File: config.mk
export PLATFORM = asap7
export DESIGN_NAME = w5300_lut_sequencer
export DESIGN_NICKNAME = d
export VERILOG_FILES = /design/src/rtl/w5300_lut_sequencer.sv
export SDC_FILE = /design/constraint.sdc
export NUM_CORES = 1
export LEC_CHECK = 0
export BUFFER_PORTS_ARGS = -buffer_cell BUFx4_ASAP7_75t_R
export CORE_MARGIN = 1
export CORE_UTILIZATION = 57
export CORNER = TC
export DETAILED_ROUTE_END_ITERATION = 16
export PLACE_DENSITY = 0.86
export SYNTH_ARGS = -nofsm -noshare
export SYNTH_HDL_FRONTEND = slang
export SYNTH_SLANG_ARGS = --single-unit
File: constraint.sdc
# times in ps, capacitances in fF
create_clock -name clk_i -period 725 [get_ports clk_i]
set_input_delay 217.5 -clock clk_i [delete_from_list [all_inputs] [get_ports clk_i]]
set_output_delay 217.5 -clock clk_i [all_outputs]
set_load 5 [all_outputs]
File: src/rtl/w5300_lut_sequencer.sv
// ---------------------------------------------------------------------------
// w5300_lut_sequencer
// Walks a LUT from FIRST_INDEX to LAST_INDEX and turns each entry into one
// W5300 host-bus read or write cycle (SETUP / STROBE / HOLD phases). Entries
// whose address is 10'h3ff are skipped without touching the bus.
//
// Ports
//   clk_i        rising-edge clock
//   rst_n_i      asynchronous active-low reset
//   start_i      start one run (only looked at in IDLE)
//   busy_o       high whenever not IDLE
//   done_o       one-cycle pulse at end of run
//   index_o      LUT address
//   lut_data_i   {op(1=read), addr[9:0], wdata[15:0]} for index_o
//   bus_*_o      W5300 bus: addr, wdata, data output enable, cs_n/wr_n/rd_n
//   bus_rdata_i  data pins from the W5300
//   rd_valid_o   one-cycle pulse with rd_data_o holding the read value
// ---------------------------------------------------------------------------
module w5300_lut_sequencer #(
   parameter logic [5:0] FIRST_INDEX = 6'h01,
   parameter logic [5:0] LAST_INDEX  = 6'h10,
   parameter logic [3:0] SETUP_CYC   = 4'd1,
   parameter logic [3:0] STROBE_CYC  = 4'd4,
   parameter logic [3:0] HOLD_CYC    = 4'd1
) (
   input  logic        clk_i,
   input  logic        rst_n_i,
   input  logic        start_i,
   output logic        busy_o,
   output logic        done_o,
   output logic [5:0]  index_o,
   input  logic [26:0] lut_data_i,
   output logic [9:0]  bus_addr_o,
   output logic [15:0] bus_wdata_o,
   output logic        bus_data_oe_o,
   output logic        bus_cs_n_o,
   output logic        bus_wr_n_o,
   output logic        bus_rd_n_o,
   input  logic [15:0] bus_rdata_i,
   output logic        rd_valid_o,
   output logic [15:0] rd_data_o
);

   typedef enum logic [2:0] {
      IDLE, FETCH, SETUP, STROBE, HOLD, NEXT, DONE
   } state_t;

   state_t      state_q;
   logic [3:0]  cnt_q, cnt_d;
   logic        op_q;
   logic        busy_q, done_q, rd_valid_q;
   logic [5:0]  index_q;
   logic [9:0]  addr_q;
   logic [15:0] wdata_q, rd_data_q;
   logic        oe_q, cs_n_q, wr_n_q, rd_n_q;

   // Phase counter decrement; the phase ends on the cycle it reads zero.
   always_comb begin
      cnt_d = cnt_q - 4'd1;
   end

   // All outputs are set on the transition into the state that shows them,
   // so every output is a flop and lut_data/bus_rdata never reach a pin
   // combinationally.
   always_ff @(posedge clk_i or negedge rst_n_i) begin
      if (!rst_n_i) begin
         state_q    <= IDLE;
         cnt_q      <= 4'd0;
         op_q       <= 1'b0;
         busy_q     <= 1'b0;
         done_q     <= 1'b0;
         rd_valid_q <= 1'b0;
         index_q    <= 6'h00;
         addr_q     <= 10'h000;
         wdata_q    <= 16'h0000;
         rd_data_q  <= 16'h0000;
         oe_q       <= 1'b0;
         cs_n_q     <= 1'b1;
         wr_n_q     <= 1'b1;
         rd_n_q     <= 1'b1;
      end else begin
         done_q     <= 1'b0;
         rd_valid_q <= 1'b0;
         case (state_q)
            IDLE: begin
               if (start_i) begin
                  index_q <= FIRST_INDEX;
                  busy_q  <= 1'b1;
                  state_q <= FETCH;
               end
            end
            FETCH: begin
               // lut_data is valid for the whole FETCH cycle, so the entry
               // is latched and decoded at the same edge.
               op_q <= lut_data_i[26];
               if (lut_data_i[25:16] == 10'h3ff) begin
                  state_q <= NEXT;
               end else begin
                  addr_q  <= lut_data_i[25:16];
                  wdata_q <= lut_data_i[15:0];
                  oe_q    <= ~lut_data_i[26];
                  cs_n_q  <= 1'b0;
                  cnt_q   <= SETUP_CYC - 4'd1;
                  state_q <= SETUP;
               end
            end
            SETUP: begin
               if (cnt_q == 4'd0) begin
                  wr_n_q  <= op_q;
                  rd_n_q  <= ~op_q;
                  cnt_q   <= STROBE_CYC - 4'd1;
                  state_q <= STROBE;
               end else begin
                  cnt_q <= cnt_d;
               end
            end
            STROBE: begin
               if (cnt_q == 4'd0) begin
                  wr_n_q  <= 1'b1;
                  rd_n_q  <= 1'b1;
                  if (op_q) begin
                     rd_data_q  <= bus_rdata_i;
                     rd_valid_q <= 1'b1;
                  end
                  cnt_q   <= HOLD_CYC - 4'd1;
                  state_q <= HOLD;
               end else begin
                  cnt_q <= cnt_d;
               end
            end
            HOLD: begin
               if (cnt_q == 4'd0) begin
                  cs_n_q  <= 1'b1;
                  oe_q    <= 1'b0;
                  state_q <= NEXT;
               end else begin
                  cnt_q <= cnt_d;
               end
            end
            NEXT: begin
               if (index_q == LAST_INDEX) begin
                  done_q  <= 1'b1;
                  state_q <= DONE;
               end else begin
                  index_q <= index_q + 6'd1;
                  state_q <= FETCH;
               end
            end
            DONE: begin
               busy_q  <= 1'b0;
               state_q <= IDLE;
            end
            default: state_q <= IDLE;
         endcase
      end
   end

   assign busy_o        = busy_q;
   assign done_o        = done_q;
   assign index_o       = index_q;
   assign bus_addr_o    = addr_q;
   assign bus_wdata_o   = wdata_q;
   assign bus_data_oe_o = oe_q;
   assign bus_cs_n_o    = cs_n_q;
   assign bus_wr_n_o    = wr_n_q;
   assign bus_rd_n_o    = rd_n_q;
   assign rd_valid_o    = rd_valid_q;
   assign rd_data_o     = rd_data_q;

endmodule
==> results of run 1 <==
routing by layer:
layer	global-route usage [%]	wire length (um)	up-vias
M7	0	0	-
M2	20.9	318	1808
M1	-	-	1321
M5	3.54	36	0
M6	0	0	0
M3	17.2	416	227
M4	4.76	116	47
through the flow:
step                      hold WS, ps  worst slack, ps
after floorplan                  56.2              323
after global placement           58.1              254
after detailed placement         58.8              252
after CTS                        57.1              251
after global routing             58.7              225
final                            56.3              246
cell usage after synthesis (all sizes together), types with 4 or more instances:
library cell   n
AND2          10
AO21          56
BUF           18
OA211          4
OR3           11
AND4           8
NAND2         21
OR2            4
OR4            4
AND3          29
INV           64
DFFASRHQN     63
AOI21          7
OA21           5
NOR2          18
cells by family after synthesis:
kind of cell,after synthesis,synth area share (%)
compound gates,77,16.3
simple gates,108,21.4
other cells,1,0.0946
xor+xnor,1,0.347
flops,63,51.7
buf+inv,82,10.2
worst min-delay path by stage:
stage / to / cells after the start / startpoint
5_1_grt: bus_cs_n_o$_DFFE_PN1P_ / 1 / bus_cs_n_o$_DFFE_PN1P_
3_3_place_gp: bus_cs_n_o$_DFFE_PN1P_ / 1 / bus_cs_n_o$_DFFE_PN1P_
4_1_cts: bus_cs_n_o$_DFFE_PN1P_ / 1 / bus_cs_n_o$_DFFE_PN1P_
6_report: bus_rd_n_o$_DFFE_PN1P_ / 1 / bus_rd_n_o$_DFFE_PN1P_
2_1_floorplan: bus_rd_n_o$_DFFE_PN1P_ / 1 / bus_rd_n_o$_DFFE_PN1P_
3_5_place_dp: bus_cs_n_o$_DFFE_PN1P_ / 1 / bus_cs_n_o$_DFFE_PN1P_
final cells by class:
cell class,instances,area share (%)
sequential,63,39.4
multi-input combinational,186,29.0
timing repair buffer,101,17.0
inverter,64,4.61
tie,63,4.54
tap,66,3.17
clock buffer,12,1.83
clock inverter,4,0.553
sequential cells by signal (all words and copies together), names as in the netlist, 3 cells and up:
signal,count
bus_wdata_o,16
index_o,6
cnt_q,4
rd_data_o,16
bus_addr_o,10
state_q,3
worst reg2reg max path, stage delays in order, from the launching register on:
cell,delay [ps]
DFFASRHQNx1_ASAP7_75t_R,105
INVx1_ASAP7_75t_R,52
AND3x1_ASAP7_75t_R,93
NAND2x1_ASAP7_75t_R,137
AND4x2_ASAP7_75t_R,73
where the power goes:
group | switching (uW) | total (uW) | leakage [uW] | internal (uW)
combinational | 173 | 320 | 0.0310 | 147
clock | 38.3 | 65.0 | 0.00161 | 26.7
sequential | 31.4 | 186 | 0.0105 | 155
total | 243 | 571 | 0.0431 | 328
==> implementation parameters, run 1 <==
Parameter                              Value

Run status
  Outcome    finished, final reports clean

CTS
  Cts bufs inserted    9
  CTS clk-pin slew, worst paths    between 30 and 40 ps
  Post-CTS Setup Bufs    0
  Clock root cell    BUFx2_ASAP7_75t_R
  Clock tree sinks    63
  Post-CTS Hold Buffers    0
  Max Root-Sink Buffers    2
  Post_cts resized    0
  Clock latency at the later pin of the worst-skew pair    about 63 ps
  TritonCTS clock tree    done
  H-Tree Level Count    3

Timing
  Final Hold Viols    0
  Final Skew    ~7.3 ps
  Portion of the clock cycle consumed by the worst path in the final layout    66.1%
  Number of pins exceeding their max-slew limit in the final report    0
  Transition time at the pin with the least slew margin    ~270 ps
  FMAX    roughly 2100 MHz
  Setup_tns    0 ps
  Normalized max-slew margin    between 10% and 20%
  Total setup violations reported at the end of the flow    0
  RSZ-0062 raised after global routing    false
  Clock period minus worst slack    roughly 480 ps

Placed design
  Standard cell area after detailed placement    between 50 and 60 um2
  Final weighted congestion in routability-driven placement    about 0.56
  Inst Count DP    ~540
  Final HPWL from detailed placement    665 um
  IO buf count    100

Synthesis
  Number of library cell types mapped by synthesis    30
  Synthesized instance count    about 330
  Cell type with the highest aggregate area in the netlist    DFFASRHQNx1_ASAP7_75t_R
  Share of flip-flops with an asynchronous set or reset    between 90% and 100%
  Synth top area cells    DFFASRHQNx1_ASAP7_75t_R 52%, AO21x1_ASAP7_75t_R 9.8%, INVx1_ASAP7_75t_R 6.1%, AND3x1_ASAP7_75t_R 5.5%, NAND2x1_ASAP7_75t_R 3.8%
  Seq/Total Area, Yosys    ~52%
  Flip-flop cell with the highest count after synthesis    DFFASRHQNx1_ASAP7_75t_R
  Cell area after synthesis    46.2 um2
  Count of yosys warnings during synthesis    1
  Average cell area after synthesis    roughly 0.14 um2
  Top-area cell type share of the netlist area    between 50% and 60%
  Synthesized flop and latch total    between 60 and 70

Drt
  Routed wirelength normalized by instance count    roughly 1.6 um
  Remaining routing DRC violations    0
  Total Routed Length    just under 900 um
  Overall via count from detail_route    between 3k and 4k
  Pre-antenna DRT Iters    3
  Vias/cell    around 6.1
  Remaining number of nets flagged by the antenna check after routing    0
  Violation count after the first detailed-routing iteration    between 70 and 80

Final layout
  Design area    ~60 um2
  Area used by sequential logic in the layout    between 20 and 25 um2
  Share of layout cells above drive strength 1    30.2%
  Final core utilization    between 70 and 80%
  Final Instance Count excl. Fillers    between 500 and 600
  Fin nets    roughly 530
  Commonest non-fill, non-tap cells in the layout    100 x BUFx4_ASAP7_75t_R, 64 x INVx1_ASAP7_75t_R, 63 x DFFASRHQNx1_ASAP7_75t_R, 63 x TIEHIx1_ASAP7_75t_R, 52 x AO21x1_ASAP7_75t_R
  Layout overhead on the synthesized area    31.3%
  Diode count    0
  Multi-input gate area in the final layout    around 18 um2
  Most frequent standard cell in the layout excluding fill and tap cells    BUFx4_ASAP7_75t_R
  Fill cells    approximately 420

GRT
  Maximum number of pins on one net before global-route repair    64
  Number of global-route vias before repair    3147
  Overall routing resource usage    a little under a tenth
  Overflow after GRT    0
  Wire length of the first global-routing pass    1480 um

Run
  Maxcap violations    0

Floorplan
  Initial core utilization    between 50 and 60%
  Chip Width    between 10 and 15 um
  Core Area    approximately 80 um2
  Number of primary I/O pins    about 100
  Row count    33
  Vertical extent of the die    approximately 11 um
  DIE AREA    121 um2

Critical path
  Startpoint-to-endpoint class of the critical path    reg -> reg
  FF-to-FF End    cnt_q[2]$_DFFE_PN0P_
  WP depth    4
  Critical Path Source Type    flip-flop
  Largest stage delay on the critical path    134 ps
  Internal reg-to-reg setup slack    approximately 250 ps
  Buffers plus inverters on the worst setup path    1
  Worst r2r path cells    4
  Slowest stage cell on the critical path    NAND2x1_ASAP7_75t_R
  Critical path fanouts, max    30
  Cell family with the largest share of critical-path delay    simple AND/OR/NAND/NOR gates
  Data arrival time of the critical path    about 520 ps
  CP Capture Type    flip-flop
  Last element of the critical path    cnt_q[2]$_DFFE_PN0P_
  Required time at the worst-slack endpoint    about 770 ps
  Cells along the critical path    INVx1, AND3x1, NAND2x1, AND4x2
  Startpoint of the most critical setup path    state_q[0]$_DFFE_PN0P_
  Launching point of the worst reg2reg path    state_q[0]$_DFFE_PN0P_

Power and ir drop
  Leakage power total    approximately 0.043 uW
  Highest ir drop seen on vdd    around 2600 uV
  Pwr/cell area    around 9400 mW/mm2
  Overall power after layout    between 500 and 600 uW

Min path
  Worst min-delay path class    reg -> reg
Power figures use the tool's default switching activity.
==> run 2: changes to the inputs <==
--- a/config.mk
+++ b/config.mk
@@ -7,10 +7,10 @@
 export LEC_CHECK = 0
 export BUFFER_PORTS_ARGS = -buffer_cell BUFx4_ASAP7_75t_R
 export CORE_MARGIN = 1
-export CORE_UTILIZATION = 57
+export CORE_UTILIZATION = 48
 export CORNER = TC
 export DETAILED_ROUTE_END_ITERATION = 16
-export PLACE_DENSITY = 0.86
+export PLACE_DENSITY = 0.78
 export SYNTH_ARGS = -nofsm -noshare
 export SYNTH_HDL_FRONTEND = slang
 export SYNTH_SLANG_ARGS = --single-unit
==> constraint.sdc (replaced) <==
# times in ps, capacitances in fF
create_clock -name clk_i -period 429 [get_ports clk_i]
set_input_delay 128.7 -clock clk_i [delete_from_list [all_inputs] [get_ports clk_i]]
set_output_delay 128.7 -clock clk_i [all_outputs]
set_load 5 [all_outputs]
==> implementation parameters, run 2 (synthesized netlist as in run 1, its figures left out) <==
Parameter                              Value

Timing
  Setup_tns    0 ps
  FMAX    2920 MHz
  Final Hold Viols    0
  Normalized max-slew margin    between 50% and 60%
  Number of pins exceeding their max-slew limit in the final report    0
  Post-route worst setup slack    86.4 ps
  Total setup violations reported at the end of the flow    0
  Final Skew    6.77 ps
  Transition time at the pin with the least slew margin    ~160 ps
  RSZ-0062 raised after global routing    false
  Clock period minus worst slack    343 ps
  Portion of the clock cycle consumed by the worst path in the final layout    roughly four fifths

Critical path
  Required time at the worst-slack endpoint    about 300 ps
  Critical Path Source Type    flip-flop
  Startpoint-to-endpoint class of the critical path    reg -> out
  Data arrival time of the critical path    214 ps
  CP Capture Type    output pin
  Critical path fanouts, max    7

CTS
  H-Tree Level Count    3
  Clock root cell    BUFx2_ASAP7_75t_R
  Cts bufs inserted    9
  CTS clk-pin slew, worst paths    about 37 ps
  Post-CTS Hold Buffers    0
  Post-CTS Setup Bufs    0
  TritonCTS clock tree    done
  Max Root-Sink Buffers    2
  Clock latency at the later pin of the worst-skew pair    65 ps
  Post_cts resized    0
  Clock tree sinks    63

Placed design
  Standard cell area after detailed placement    ~60 um2
  IO buf count    100
  Final HPWL from detailed placement    just under 700 um
  Final weighted congestion in routability-driven placement    around 0.52
  Place WS    89.2 ps

Drt
  Remaining routing DRC violations    0
  Remaining number of nets flagged by the antenna check after routing    0
  Violation count after the first detailed-routing iteration    79
  Pre-antenna DRT Iters    3
  Total Routed Length    about 900 um
  Overall via count from detail_route    3364
  Routed wirelength normalized by instance count    1.56 um
  Vias/cell    5.91

Floorplan
  DIE AREA    140 um2
  Number of primary I/O pins    between 100 and 150
  Vertical extent of the die    between 10 and 15 um
  Initial core utilization    between 40% and 50%
  Row count    36
  Core Area    about 95 um2
  Chip Width    about 12 um

GRT
  Overall routing resource usage    under 10%
  Wire length of the first global-routing pass    about 1500 um
  Overflow after GRT    0
  Number of global-route vias before repair    3306
  Maximum number of pins on one net before global-route repair    64

Final layout
  Layout overhead on the synthesized area    32.6%
  Final core utilization    64.5%
  Commonest non-fill, non-tap cells in the layout    100 x BUFx4_ASAP7_75t_R, 64 x INVx1_ASAP7_75t_R, 63 x DFFASRHQNx1_ASAP7_75t_R, 63 x TIEHIx1_ASAP7_75t_R, 52 x AO21x1_ASAP7_75t_R
  Design area    a little over 60 um2
  Diode count    0
  Share of layout cells above drive strength 1    30.8%
  Fin nets    roughly 540
  Most frequent standard cell in the layout excluding fill and tap cells    BUFx4_ASAP7_75t_R

Power and ir drop
  Pwr/cell area    around 16000 mW/mm2
  Highest ir drop seen on vdd    around 4500 uV
  Leakage power total    approximately 0.044 uW

Run
  Maxcap violations    0

Run status
  Outcome    finished, final reports clean

Min path
  Worst min-delay path class    reg -> reg
-- run 2: layout make-up --
| type | instances | area, um2 |
|---|---|---|
| fillers | 521 | 33.7 |
| flip-flops and latches | 63 | 23.9 |
| multi-input cells | 186 | 17.6 |
| repair buffers | 105 | 10.6 |
| inverters | 64 | 2.80 |
| tie cells | 63 | 2.76 |
| well taps | 72 | 2.10 |
| clock buffers | 11 | 1.06 |
| clock inverters | 5 | 0.467 |
-- run 2: worst max-delay path, stage by stage (launching register included) --
cell	delay (ps)
DFFASRHQNx1_ASAP7_75t_R	88
INVx1_ASAP7_75t_R	25
BUFx4_ASAP7_75t_R	35
-- run 2: power by group --
group          switching [uW]  internal (uW)
Clock                    68.6           46.7
Combinational             300            251
Sequential               47.8            262
-- run 2: final timing paths --
path	start	endpoint	slack [ps]	depth (start not counted)
setup / recovery	index_o[0]$_DFFE_PN0P_	index_o[0]	86	2
hold / removal	bus_rd_n_o$_DFFE_PN1P_	bus_rd_n_o$_DFFE_PN1P_	56	1
setup reg to reg	state_q[1]$_DFFE_PN0P_	rd_data_o[0]$_DFFE_PN0P_	114	5
hold reg to reg	bus_rd_n_o$_DFFE_PN1P_	bus_rd_n_o$_DFFE_PN1P_	56	1
max in group asynchronous	rst_n_i	bus_wr_n_o$_DFFE_PN1P_	262	1
min in group asynchronous	rst_n_i	bus_addr_o[2]$_DFFE_PN0P_	85	1
-- run 2: metal layers --
metal  vias to the layer above  global-route usage (%)  routed length [um]
M2                        1793                    17.9                 331
M5                           0                    2.62                  41
M6                           0                       0                   0
M3                         193                    14.9                 399
M4                          49                    5.00                 117
M1                        1329                       -                   -
M7                           -                       0                   0
-- run 2: stage by stage --
stage / hold WS (ps) / total power, uW / instances
after floorplan: 56.2 / 731 / 394
after global placement: 58.1 / 864 / 553
after detailed placement: 58.6 / 868 / 553
after CTS: 56.6 / 981 / 569
after global routing: 58.1 / 1010 / 569
final: 56.4 / 975 / 569
